File: src/rtl/load_store_unit_pkg.sv
// load_store_unit_pkg: shared state encoding, access sizes and funct3 codes for the LSU
package load_store_unit_pkg;
  typedef enum logic [1:0] {IDLE = 2'd0, ISSUE = 2'd1, WAIT = 2'd2, RESP = 2'd3} lsu_state_t;
  localparam logic [1:0] OPLEN_BYTE = 2'b00;
  localparam logic [1:0] OPLEN_HALF = 2'b01;
  localparam logic [1:0] OPLEN_WORD = 2'b10;
  localparam logic [2:0] F3_LB  = 3'b000;
  localparam logic [2:0] F3_LH  = 3'b001;
  localparam logic [2:0] F3_LW  = 3'b010;
  localparam logic [2:0] F3_LBU = 3'b100;
  localparam logic [2:0] F3_LHU = 3'b101;
  // Stores only have the signed-looking byte/half/word encodings
  function automatic logic f3_legal(input logic store, input logic [2:0] f3);
    return (f3 == F3_LB) || (f3 == F3_LH) || (f3 == F3_LW) ||
           (!store && ((f3 == F3_LBU) || (f3 == F3_LHU)));
  endfunction
endpackage

File: src/rtl/load_store_unit_extend.sv
// lsu_extend: sign/zero extension of right-aligned load data by funct3
module lsu_extend
  import load_store_unit_pkg::*;
(
  input  logic [2:0]  func3,
  input  logic [31:0] raw,
  output logic [31:0] data
);
  // Byte/half loads extend from bit 7/15; anything else passes the word through
  assign data = func3 == F3_LB  ? {{24{raw[7]}}, raw[7:0]} :
                func3 == F3_LH  ? {{16{raw[15]}}, raw[15:0]} :
                func3 == F3_LBU ? {24'b0, raw[7:0]} :
                func3 == F3_LHU ? {16'b0, raw[15:0]} : raw;
endmodule

File: src/rtl/load_store_unit.sv
// load_store_unit: RV32I load/store issue to the SDRAM data port; LOAD_STORE_UNIT_MISALIGN_TRAP_EN makes misaligned accesses error instead of being force-aligned
module load_store_unit
  import load_store_unit_pkg::*;
#(
  parameter int ADDR_W = 25
) (
  input  logic              clk,
  input  logic              rst_n,
  input  logic              req_valid,
  output logic              req_ready,
  input  logic              req_store,
  input  logic [2:0]        req_func3,
  input  logic [31:0]       req_base,
  input  logic [31:0]       req_imm,
  input  logic [31:0]       req_wdata,
  input  logic [4:0]        req_rd,
  output logic              resp_valid,
  output logic              resp_we,
  output logic [4:0]        resp_rd,
  output logic [31:0]       resp_data,
  output logic              resp_err,
  output logic              busy,
  output logic              mem_enable,
  output logic              mem_rw,
  output logic [1:0]        mem_oplen,
  output logic [ADDR_W-1:0] mem_addr,
  output logic [31:0]       mem_wdata,
  input  logic              mem_valid,
  input  logic [31:0]       mem_rdata
);
  lsu_state_t        state;
  logic              store_q;
  logic [2:0]        f3_q;
  logic [4:0]        rd_q;
  logic              first_q;
  logic [31:0]       ea;
  logic [31:0]       ext;
  logic [31:0]       wdata_al;
  logic [ADDR_W-1:0] addr_al;
  logic              half;
  logic              word;
  logic              bad;
  logic              unused_ea_hi;
  assign ea           = req_base + req_imm;
  assign unused_ea_hi = ^ea[31:ADDR_W];
  assign half         = req_func3[1:0] == OPLEN_HALF;
  assign word         = req_func3[1:0] == OPLEN_WORD;
  assign wdata_al     = req_func3[1:0] == OPLEN_BYTE ? {24'b0, req_wdata[7:0]} :
                        half ? {16'b0, req_wdata[15:0]} : req_wdata;
`ifdef LOAD_STORE_UNIT_MISALIGN_TRAP_EN
  assign bad     = !f3_legal(req_store, req_func3) || (half && ea[0]) || (word && |ea[1:0]);
  assign addr_al = ea[ADDR_W-1:0];
`else
  assign bad     = !f3_legal(req_store, req_func3);
  assign addr_al = {ea[ADDR_W-1:2], ea[1] & ~word, ea[0] & ~(half | word)};
`endif
  assign busy      = state != IDLE;
  assign req_ready = state == IDLE;
  lsu_extend u_ext (
    .func3(f3_q),
    .raw  (mem_rdata),
    .data (ext)
  );
  // Request accept, one-shot port issue, completion capture and response pulse
  always_ff @(posedge clk or negedge rst_n) begin
    if (!rst_n) begin
      state      <= IDLE;
      store_q    <= 1'b0;
      f3_q       <= 3'b0;
      rd_q       <= 5'b0;
      first_q    <= 1'b0;
      resp_valid <= 1'b0;
      resp_we    <= 1'b0;
      resp_rd    <= 5'b0;
      resp_data  <= 32'b0;
      resp_err   <= 1'b0;
      mem_enable <= 1'b0;
      mem_rw     <= 1'b0;
      mem_oplen  <= 2'b0;
      mem_addr   <= '0;
      mem_wdata  <= 32'b0;
    end else begin
      resp_valid <= 1'b0;
      resp_we    <= 1'b0;
      mem_enable <= 1'b0;
      case (state)
        IDLE: if (req_valid) begin
          store_q <= req_store;
          f3_q    <= req_func3;
          rd_q    <= req_rd;
          if (bad) begin
            state      <= RESP;
            resp_valid <= 1'b1;
            resp_err   <= 1'b1;
            resp_rd    <= req_rd;
            resp_data  <= 32'b0;
          end else begin
            state      <= ISSUE;
            mem_enable <= mem_valid;
            mem_rw     <= ~req_store;
            mem_oplen  <= req_func3[1:0];
            mem_addr   <= addr_al;
            mem_wdata  <= wdata_al;
          end
        end
        ISSUE: if (mem_enable) begin
          state   <= WAIT;
          first_q <= 1'b1;
        end else begin
          mem_enable <= mem_valid;
        end
        WAIT: if (first_q) begin
          first_q <= 1'b0;
        end else if (mem_valid) begin
          state      <= RESP;
          resp_valid <= 1'b1;
          resp_err   <= 1'b0;
          resp_rd    <= rd_q;
          resp_we    <= ~store_q & |rd_q;
          resp_data  <= store_q ? 32'b0 : ext;
        end
        default: state <= IDLE;
      endcase
    end
  end
endmodule

File: config.mk
export PLATFORM = asap7
export DESIGN_NAME = load_store_unit
export DESIGN_NICKNAME = d
export VERILOG_FILES = /design/src/rtl/load_store_unit_pkg.sv /design/src/rtl/load_store_unit_extend.sv /design/src/rtl/load_store_unit.sv
export SDC_FILE = /design/constraint.sdc
export NUM_CORES = 1
export LEC_CHECK = 0
export ABC_AREA = 1
export BUFFER_PORTS_ARGS = -buffer_cell BUFx4_ASAP7_75t_R
export CAP_MARGIN = 20
export CORE_MARGIN = 2.5
export CORE_UTILIZATION = 50
export CORNER = WC
export DETAILED_ROUTE_END_ITERATION = 8
export GPL_TIMING_DRIVEN = 0
export PLACE_DENSITY = 0.8
export REMOVE_ABC_BUFFERS = 1
export SYNTH_ARGS = -nofsm -noshare
export SYNTH_HDL_FRONTEND = slang
export SYNTH_SLANG_ARGS = --single-unit
File: constraint.sdc
# times in ps, capacitances in fF
create_clock -name clk -period 963 [get_ports clk]
set_input_delay 192.6 -clock clk [delete_from_list [all_inputs] [get_ports clk]]
set_output_delay 192.6 -clock clk [all_outputs]
set_load 10 [all_outputs]
======== Word level (Yosys, flattened, before mapping) ========
Cells that the tools add are included.
word-level totals
  flip-flop bits (word level) ............. 113
  latch bits .............................. 0
  memory bits (writable) .................. 0
  bits in read-only memories .............. 0
  bits of input ports ..................... 141
  output and inout port bits .............. 103
  logic and storage cells ................. 101
  memories ................................ 0
operators by class
  add/subtract/negate cells ............... 1
  multiply operators ...................... 0
  divide/modulo/power cells ............... 0
  order comparisons ....................... 0
  equality and inequality tests ........... 16
  shifts and indexed selects .............. 0
  multiplexer cells ....................... 42
  bitwise gates (word level) .............. 8
  reductions and logical operators ........ 19
operators with widths
  cell                                                             number
  32-bit 2-to-1 mux                                                11
  32-bit case mux with 2 select lines                              1
  25-bit adder                                                     1
  5-bit 2-to-1 mux                                                 4
  1-bit 2-to-1 mux                                                 15
  3-bit == test, second input constant                             4
  2-bit 2-to-1 mux                                                 5
  2-bit inequality test, second input constant                     5
  5-bit case mux with 2 select lines                               1
  1-bit case mux with 2 select lines                               4
  3-bit by 1-bit == test with 1-bit output, second input constant  2
  3-bit logical NOT                                                2
  2-bit case mux with 3 select lines                               1
  2-bit nonzero test                                               3
  5-bit AND reduction                                              1
  5-bit OR reduction                                               1
  2-bit by 1-bit == test with 1-bit output, second input constant  2
  2-bit == test, second input constant                             2
  2-bit logical NOT                                                2
  1-bit logical OR                                                 4
  1-bit NOT                                                        4
  2-bit AND reduction                                              2
  4-bit AND reduction                                              1
  1-bit AND                                                        3
  other kinds (5)                                                  5

======== Depth between registers and ports, before layout ========
Gate-level depths: netlist of run 1.
  word-level depth ........................ 9
  gate-level depth with buffers ........... 10
  depth with buffers taken out ............ 10

======== Modules after synthesis ========
Synthesis of run 1 repeated with hierarchy kept, for this count alone.
unflattened totals
  cells, all modules ...................... 849
  area, all modules ....................... 111.275 um^2
by module, submodules not included
  module           instances  cells each  area each (um^2)  seq. area each (um^2)
  load_store_unit  1          782         103.387           42.836
  lsu_extend       1          67          7.888             0.000

======== Worst setup path after synthesis of run 1 ========
No wires, ideal clock.
  path kind ............................... input to register
  start point ............................. input req_base[0]
  end point ............................... register mem_addr[22]
  library setup time ...................... 37.4 ps
  arrival ................................. 498.2 ps
  required time ........................... 925.6 ps
  path slack .............................. 427.4 ps
  stages on the path ...................... 9
  path buffers ............................ 0
  cell sequence ........................... NAND2x1 INVx2 FAx1 NOR3x1 NOR2x1 OAI21x1 AOI21x1 XOR2x2 OAI21x1
between the ends
  longest elaborated chain between the ends .. 1
RTL lines
  what                  line                    RTL
  from (decl)           load_store_unit.sv:13   input logic [31:0] req_base,
  25-bit adder          load_store_unit.sv:44   assign ea = req_base + req_imm;
  to (signal assigned)  load_store_unit.sv:102  mem_addr <= addr_al;
  to (decl)             load_store_unit.sv:26   output logic [ADDR_W-1:0] mem_addr,
Every way passes these cells.
A chain may end at the register's enable or synchronous reset.

======== Final worst setup path of run 1 ========
  start point ............................. register state[0]
  end point ............................... register resp_data[5]
between the ends
  longest elaborated chain between the ends .. 3
  elaborated cells between the ends (all ways) .. 9
  classes of those cells .................. eq/ne: 5; mux: 1; reduce/logical: 3
RTL lines
  what                                                                   line                    RTL
  from (decl)                                                            load_store_unit.sv:31   lsu_state_t state;
  from (signal assigned)                                                 load_store_unit.sv:67   state <= IDLE;
  from (signal assigned)                                                 load_store_unit.sv:92   state <= RESP;
  from (signal assigned)                                                 load_store_unit.sv:98   state <= ISSUE;
  2-bit == test or 2-bit logical NOT (tied branches)                     load_store_unit.sv:86   case (state)
  2-bit inequality test (no line) or 2-bit nonzero test (tied branches)  n/a
  5-bit AND reduction (no line)                                          n/a
  to (signal assigned)                                                   load_store_unit.sv:120  resp_data <= store_q ? 32'b0 : ext;
  to (decl)                                                              load_store_unit.sv:20   output logic [31:0] resp_data,
Parallel ways exist; a longest one is shown, timed or not.

==> out/results.ini, run 1 <==
[status]
status=completed

[layout]
multi_input_area_sq_um=53.0
final_cell_mix=BUFx4 (229), INVx1 (135), DFFASRHQNx1 (113), TIEHIx1 (113), AO21x1 (84)
fin_nets=1254
syn2layout_area_growth_pct=32.0
diodes=0
fin_cells=1231
filler_cell_count=1113
fin_area_sq_um=140
seqCellArea_sq_um=42.8
final_common_cell=BUFx4
drive_gt1_share_pct=33.8

[critical_path]
critPathKind=flop to flop
critical_path_required_ps=1072
r2r_setup_slack_ps=350
slowest_delay_ps=163
rr_endpoint=resp_data[5]
worstPathCellList=AND3x1 -> NOR2x1 -> NOR2x2 -> INVx2 -> AO32x1
cp-start-kind=flop
cp-end-kind=flop
path_max_fanout=33
reg2reg_from=state[0]
slowest_stage=AND3x1
crit_arrival_ps=722
reg2regPathDepth=5

[floorplanning]
start_util_pct=51.1
row_count=53
coreArea_sq_um=208
chipHeight_microns=19.6
dieArea_sq_um=383
ios=244
die_x_microns=19.6

[timing]
hold_viol_final=0
timing.slew.headroom_pct=15.9
tightest_slew_ps=269
final.min_clock_period_ps=613
max_freq_mhz=1630
tns_ps=0
rsz0062_at_grt=no
setup_viol=0
skew_ps=7.41
setup_slack_ps=350
drv_slew=0
final.period_utilization_pct=63.7

[power_and_ir_drop]
power_density_nw_per_um2=5620
leakagePower_uw=1.47
irDropWorstVdd_uv=1940

[placement]
numPortBuffers=229
place_inst=1199
gp_congestion=0.550
placed_cell_area_sq_um=135
place_ws_ps=266
post-dp-hpwl_microns=2170

[routing]
wl_m2_microns=867
via_per_inst=6.42
drt_first_iter_violations=135
first_pass_iters=4
drc=0
wire_per_inst_microns=2.14
route.m3.wl_microns=1230
num_vias=7909
wl_microns=2630
dr_wl_m4_microns=284
drtAntennaViolNets=0

[global_route]
grt_pass1_wl_microns=4050
grt.total_usage_pct=8.22
grt_pass1_vias=7598
grt_max_degree=47
grt_overflow=0

[job]
cap_viol_max_count=0

[clock_tree]
cts_tree=done
cts-root-buf=BUFx4
cts_buffers=17
ctsResizeCount=0
ctsHoldBuffers=0
htreeDepth=4
clock_latency_ps=122
path_clk_slew_ps=21
clockBufferDepth=2
clock-sinks=113
post-cts-setup-buffer-count=0

[synth]
ys_top_cells_by_area=DFFASRHQNx1 (40%), AO21x1 (6.9%), NOR2x1 (6.0%), INVx1 (5.6%), XOR2x2 (5.1%)
netlist-cell-type-count=36
syn_inst=795
ys_seq_elements=113
netlist_area_sq_um=106
synth_top_area_share_pct=40.3
ys_warn_count=1
ys.flop_type=DFFASRHQNx1
yosysTopAreaCell=DFFASRHQNx1
synthArstFlopShare_pct=100
avgSynthCellArea_sq_um=0.134
ys_seq_area_share_pct=40.3

[worst_hold_path]
hp-class=primary input to async pin

worst max-delay path: cells and delay by family, from the launching register on:
family,cells,cell delay [ps]
flip-flops,1,121
buffers and inverters,1,81
AO/OA/AOI/OAI,1,75
AND/OR/NAND/NOR,3,314
state kept, by name (all words and copies together) (netlist names):
signal	flops
mem_wdata	32
resp_data	32
mem_addr	25
rd_q	5
resp_rd	5
f3_q	3
mem_oplen	2
state	2
first_q	1
mem_enable	1
mem_rw	1
resp_err	1
resp_valid	1
resp_we	1
store_q	1
synthesized netlist by cell type (2+ instances only):
library cell  number
AND2x2            19
AO22x1            32
BUFx2             36
BUFx6f             5
AND3x1            11
XOR2x1             2
OR3x1              2
DFFASRHQNx1      113
AO21x1            84
AOI22x1            2
AO32x1            33
AND4x1             4
NOR3x1             4
NOR2x1            73
INVx1            135
NAND2x1           59
INVx2              8
XNOR2x1            2
NOR2x2             9
XNOR2x2            6
OAI21x1           41
OA21x2             3
XOR2x2            34
AO21x2             9
OR2x2              6
AOI21x1           33
NAND2x2           15
BUFx3              6
MAJx2              2
layer usage:
layer  part of all wire (%)  track usage [%]
M3                       47             16.0
M7                        0                0
M4                       11             3.83
M5                      9.5             4.69
M2                       33             15.9
M6                        0                0
worst max path at each step:
stage                    to  cells after the start  startpoint
2_1_floorplan  mem_addr[17]                      6   req_valid
3_3_place_gp   mem_addr[22]                      7   req_valid
3_5_place_dp   resp_data[5]                      6   req_valid
4_1_cts        resp_data[5]                      5    state[0]
5_1_grt        resp_data[5]                      5    state[0]
6_report       resp_data[5]                      5    state[0]
through the flow:
step                      hold slack, ps  power [uW]  util [%]
after floorplan                     82.3         545         -
after global placement              85.7         665      64.3
after detailed placement            87.2         671      65.1
after CTS                           73.0         794      67.5
after global routing                67.7         815      67.5
final                               73.9         789      67.5
cell families (layout without fill, tap and decap cells):
logic type,count (synthesis),in the layout,share of synthesized area [%]
AO/OA/AOI/OAI,238,238,24.1
XOR/XNOR,44,44,6.69
adder cells (fa/ha/maj),3,3,0.439
buffers and inverters,192,410,9.83
flip-flops,113,113,40.3
other,1,113,0.0411
AND/OR/NAND/NOR,204,204,18.6
area by class of cell:
class / instances / area share, %
flip-flops and latches: 113 / 30.5
multi-input cells: 489 / 37.7
tie cells: 113 / 3.52
repair buffers: 234 / 17.8
well taps: 106 / 2.20
clock buffers: 25 / 3.20
inverters: 144 / 4.60
clock inverters: 7 / 0.415
where the power goes:
part | leakage [uW] | switching (uW) | internal (uW)
combinational | 1.12 | 296 | 170
sequential | 0.247 | 27.9 | 171
clock | 0.0990 | 46.1 | 76.4
Power figures use the tool's default switching activity.
==> run 2: changes to the inputs <==
ABC_AREA = 0   (was 1)
CORE_UTILIZATION = 48   (was 50)
PLACE_DENSITY = 0.81   (was 0.8)
clock period = 540 ps   (was 963 ps; I/O delays follow)
==> out/results.ini, run 2 <==
[routing]
route.m3.wl_microns=1110  ; -9.6%
drtAntennaViolNets=0  ; unchanged
dr_wl_m4_microns=355  ; +25%
drt_first_iter_violations=142  ; +5.2%
num_vias=7960  ; +0.64%
via_per_inst=6.77  ; +5.4%
wl_microns=2640  ; +0.27%
wire_per_inst_microns=2.25  ; +5.0%
wl_m2_microns=940  ; +8.4%
first_pass_iters=4  ; unchanged
drc=0  ; unchanged

[timing]
final.min_clock_period_ps=534  ; -79.2 ps
hold_viol_final=0  ; unchanged
final.period_utilization_pct=98.9  ; +35 points
tightest_slew_ps=203  ; -66.1 ps
setup_viol=0  ; unchanged
drv_slew=0  ; unchanged
max_freq_mhz=1870  ; +15%
rsz0062_at_grt=yes
skew_ps=7.72  ; +0.304 ps
tns_ps=0  ; unchanged
whs_ps=18.8  ; -55.1 ps
timing.slew.headroom_pct=36.6  ; +21 points

[synth]
yosysTopAreaCell=DFFASRHQNx1
ys_top_cells_by_area=DFFASRHQNx1 (43%), AO21x1 (8.8%), AND2x2 (5.2%), XOR2x2 (5.1%), INVx1 (4.9%)
syn_inst=735  ; -7.5%
synthAdderAreaFrac_pct=3.09  ; +2.7 points
synthTopCellsByCount=DFFASRHQNx1 (113), INVx1 (113), AO21x1 (100)
ys.flop_type=DFFASRHQNx1
ys_seq_elements=113  ; unchanged
netlist-cell-type-count=39  ; +8.3%
synth_xor_xnor_area_share_pct=6.10  ; -0.59 points
synth_top_area_share_pct=42.9  ; +2.6 points
ys_warn_count=1  ; unchanged
ys_seq_area_share_pct=42.9  ; +2.6 points
avgSynthCellArea_sq_um=0.136  ; +1.7%
synthArstFlopShare_pct=100  ; unchanged
synth-simple-area-share_pct=17.6  ; -0.96 points
netlist_area_sq_um=99.9  ; -6.0%
synth_comb_area_leader=compound AO/OA/AOI/OAI gates
synth-compound-area-share_pct=21.6  ; -2.5 points

[critical_path]
crit_top_cell=OA211x2
cp-start-kind=flop
worstPathCellList=NAND2x1 -> OR2x2 -> OR2x4 -> BUFx12f -> OR4x1 -> OA211x2 -> OA211x2
path_max_fanout=20  ; -39%
critical_path_required_ps=650  ; -422 ps
reg2regPathDepth=7  ; +2
cp-end-kind=flop
slowest_stage=DFFASRHQNx1
slowest_delay_ps=116  ; -47 ps
crit_arrival_ps=644  ; -78 ps
critPathKind=flop to flop

[layout]
fin_nets=1201  ; -4.2%
diodes=0  ; unchanged
drive_gt1_share_pct=41.9  ; +8.1 points
seqCellArea_sq_um=42.8  ; unchanged
final_cell_mix=BUFx4 (229), INVx1 (113), DFFASRHQNx1 (113), TIEHIx1 (113), AO21x1 (100)
largestRegisters=mem_wdata: 32 flops, resp_data: 32 flops, mem_addr: 25 flops
syn2layout_area_growth_pct=35.5
final_common_cell=BUFx4
multi_input_area_sq_um=48.4  ; -8.5%
filler_cell_count=1036  ; -6.9%

[clock_tree]
cts_buffers=17  ; unchanged
cts_tree=done
clock-sinks=113  ; unchanged
cts-root-buf=BUFx4
htreeDepth=4  ; unchanged
clockBufferDepth=2  ; unchanged
path_clk_slew_ps=21  ; about the same
clock_latency_ps=121  ; about the same
post-cts-setup-buffer-count=0  ; unchanged

[floorplanning]
die_x_microns=19.4  ; -0.79%
ios=244  ; unchanged
chipHeight_microns=19.4  ; -0.79%
coreArea_sq_um=202  ; -3.0%
dieArea_sq_um=377  ; -1.6%
row_count=52  ; -1.9%
start_util_pct=49.5  ; -1.6 points

[job]
cap_viol_max_count=0  ; unchanged

[worst_hold_path]
hp-class=primary input to async pin

[placement]
gp_congestion=0.538  ; -2.3%
numPortBuffers=229  ; unchanged
post-dp-hpwl_microns=2150  ; -0.78%

[global_route]
grt_pass1_wl_microns=3970  ; -1.8%
grt_overflow=0  ; unchanged
grt.total_usage_pct=8.17  ; -0.056 points
grt_max_degree=48  ; +2.1%
grt_pass1_vias=7275  ; -4.3%

[power_and_ir_drop]
leakagePower_uw=1.51  ; +2.3%
irDropWorstVdd_uv=3450  ; +77%
power_density_nw_per_um2=10400  ; +86%

[status]
status=completed

[run 2: changes by cell type in the layout (fill, tap and decap cells not counted), sizes merged, moves of 15 or more]
cell,delta
OAI21,-37
INV,-28
OA21,+16
AO22,-15
AND3,+43
NOR2,-72
AOI21,-22
AND2,+39
MAJ,+20
NAND2,-44
OA211,+16
[run 2: kinds of logic (layout without fill, tap and decap cells)]
logic type,after synthesis,count (layout)
compound gates,204,204
buf+inv,163,388
other cells,1,113
simple gates,193,193
xor+xnor,38,38
fa+ha+maj,23,23
flops,113,113
[run 2: cell type report]
| type | instances | area share, % |
|---|---|---|
| clock buffer | 22 | 3.05 |
| clock inverter | 10 | 0.668 |
| inverter | 113 | 3.65 |
| multi-input combinational | 458 | 35.8 |
| sequential | 113 | 31.6 |
| tap | 104 | 2.24 |
| tie | 113 | 3.65 |
| timing repair buffer | 243 | 19.3 |
[run 2: path summary, 6_finish.rpt]
path                              from       endpoint  slack, ps
max reg2reg                   state[0]   mem_addr[21]          6
min reg2reg                mem_addr[1]    mem_addr[1]         81
min                              rst_n     resp_rd[0]         19
min in group clk             mem_valid     mem_enable         25
max in group asynchronous        rst_n  mem_wdata[16]        339
max                           state[0]   mem_addr[21]          6
[run 2: worst max-delay path, delay by kind of cell (launching register included)]
kind / cells / cell delay [ps]
DFF: 1 / 116
buffers and inverters: 1 / 46
and+or+nand+nor: 4 / 250
AOI/OAI and AO/OA: 2 / 107
[run 2: per-layer routing]
metal	vias up	share of wire (%)	global-route usage, %
M1	3010	-	-
M2	4232	36	17.3
M3	568	42	14.1
M4	150	13	4.47
M5	0	8.9	4.70
M6	0	0	0
M7	-	0	0
[run 2: power by group]
group / switching (uW) / internal (uW)
sequential: 46.3 / 318
clock: 88.0 / 130
combinational: 521 / 306
[run 2: what timing repair did]
action                                  in CTS  in global routing
endpoints found under the setup margin       0                 16
hold endpoints to repair                    28                  0
gates resized for setup                      0                  3
hold buffers                                 1                  0
[run 2: stage by stage]
stage | power (uW) | std cells | utilization, % | area (sq um) | setup slack [ps]
floorplan | 961 | 797 | - | 101 | -154
global placement | 1180 | 1130 | 63.2 | 127 | -222
detailed placement | 1200 | 1143 | 64.5 | 130 | -66.6
CTS | 1420 | 1176 | 67.1 | 135 | 0.457
global route | 1450 | 1176 | 67.1 | 135 | -9.06
finish | 1410 | 1176 | 67.1 | 135 | 6.03
==> run 3: changes to the inputs <==
SETUP_SLACK_MARGIN = 30.0   (was default)
==> out/results.ini, run 3 (synthesis results as in run 2) <==
[status]
status=completed

[critical_path]
critical_path_required_ps=642  ; -8 ps
r2r_setup_slack_ps=53  ; +47 ps
cp-start-kind=primary input
rr_endpoint=mem_addr[21]
crit_arrival_ps=597  ; -47 ps
reg2regPathDepth=7  ; unchanged
path_max_fanout=4  ; -80%
reg2reg_from=state[1]
critPathKind=primary input to flop
cp-end-kind=flop

[global_route]
grt.total_usage_pct=8.18  ; +0.016 points
grt_max_degree=48  ; unchanged
grt_overflow=0  ; unchanged
grt_pass1_vias=7300  ; +0.34%
grt_pass1_wl_microns=3980  ; +0.25%

[routing]
via_per_inst=6.78  ; +0.22%
dr_wl_m4_microns=361  ; +1.7%
wl_m2_microns=932  ; -0.85%
route.m3.wl_microns=1120  ; +0.45%
first_pass_iters=4  ; unchanged
drtAntennaViolNets=0  ; unchanged
drt_first_iter_violations=160  ; +13%
num_vias=7998  ; +0.48%
wire_per_inst_microns=2.24  ; -0.10%
wl_microns=2650  ; +0.15%
drc=0  ; unchanged

[layout]
fin_nets=1204  ; +0.25%
diodes=0  ; unchanged
final_common_cell=BUFx4
final_core_util_pct=67.2  ; +0.12 points
drive_gt1_share_pct=42.1  ; +0.26 points
fin_area_sq_um=136  ; +0.18%
final_cell_mix=BUFx4 (229), INVx1 (113), DFFASRHQNx1 (113), TIEHIx1 (113), AO21x1 (100)
largestRegisters=mem_wdata: 32 flops, resp_data: 32 flops, mem_addr: 25 flops
syn2layout_area_growth_pct=35.7

[placement]
post-dp-hpwl_microns=2150  ; unchanged
placed_cell_area_sq_um=130  ; unchanged
gp_congestion=0.538  ; unchanged
numPortBuffers=229  ; unchanged

[clock_tree]
cts_buffers=17  ; unchanged
cts_tree=done
cts-root-buf=BUFx4
clock-sinks=113  ; unchanged
htreeDepth=4  ; unchanged
path_clk_slew_ps=21  ; about the same
clockBufferDepth=2  ; unchanged
clock_latency_ps=121  ; about the same

[timing]
drv_slew=0  ; unchanged
rsz0062_at_grt=no
skew_ps=7.78  ; +0.0622 ps
whs_ps=18.6  ; -0.263 ps
timing.slew.headroom_pct=38.3  ; +1.7 points
tightest_slew_ps=197  ; -5.46 ps
final.min_clock_period_ps=495  ; -38.9 ps
final.period_utilization_pct=91.7  ; -7.2 points
hold_viol_final=0  ; unchanged
setup_viol=0  ; unchanged
max_freq_mhz=2020  ; +7.9%

[floorplanning]
start_util_pct=49.5  ; unchanged
coreArea_sq_um=202  ; unchanged
chipHeight_microns=19.4  ; unchanged
row_count=52  ; unchanged
die_x_microns=19.4  ; unchanged
dieArea_sq_um=377  ; unchanged
ios=244  ; unchanged

[power_and_ir_drop]
irDropWorstVdd_uv=3450  ; about the same
power_density_nw_per_um2=10400  ; about the same
leakagePower_uw=1.51  ; +0.22%

[worst_hold_path]
hp-class=primary input to async pin

[job]
cap_viol_max_count=0  ; unchanged

[run 3: changes by cell type in the layout (fill, tap and decap cells not counted), sizes merged]
cell | before | now
BUF | 265 | 268
[run 3: routing by layer]
metal	track usage (%)	vias up	share of wire, %
M7	0	-	0
M4	4.47	150	14
M5	4.70	0	8.8
M6	0	0	0
M3	14.2	567	42
M2	17.3	4265	35
M1	-	3016	-
[run 3: metrics by stage]
step / setup TNS, ps / cells / power, uW / setup slack (ps)
global placement: -12103 / 1130 / 1180 / -222
floorplan: -5083 / 797 / 961 / -154
finish: 0 / 1179 / 1410 / 45.0
global route: 0 / 1179 / 1460 / 37.9
detailed placement: -362 / 1143 / 1200 / -66.6
CTS: 0 / 1179 / 1420 / 50.4
[run 3: worst max-delay path by stage]
| stage | from | to | cells past startpoint |
|---|---|---|---|
| final | req_base[0] | mem_addr[14] | 10 |
| after global routing | state[1] | mem_addr[18] | 8 |
| after CTS | req_base[0] | mem_addr[14] | 10 |
| after detailed placement | req_base[0] | mem_addr[14] | 10 |
| after global placement | req_store | mem_addr[20] | 7 |
| after floorplan | state[0] | mem_addr[18] | 7 |
[run 3: critical path, stage by stage]
cell	delay (ps)
BUFx4	38
AND2x2	38
FAx1	44
INVx1	28
MAJx2	49
OA211x2	52
OR4x2	81
AND3x2	43
OR4x1	58
OA211x2	57
[run 3: power by group]
group	internal, uW	total, uW	switching (uW)
Sequential	318	363	44.8
Clock	130	219	88.1
Combinational	309	833	523
Total	757	1410	656
[run 3: timing repair]
| action | 4_1_cts | 5_1_grt |
|---|---|---|
| gates resized for setup | 4 | 0 |
| hold buffers | 1 | 0 |
| hold endpoints to repair | 28 | 0 |
| setup endpoints to repair | 57 | 0 |
| setup buffers | 3 | 0 |
[run 3: area by class of cell]
cell class | instances | area (sq um)
Fill cell | 1037 | 66.1
Inverter | 113 | 4.94
Tap cell | 104 | 3.03
Sequential cell | 113 | 42.8
Multi-Input combinational cell | 458 | 48.5
Timing Repair Buffer | 246 | 26.3
Tie cell | 113 | 4.94
Clock buffer | 22 | 4.13
Clock inverter | 10 | 0.904
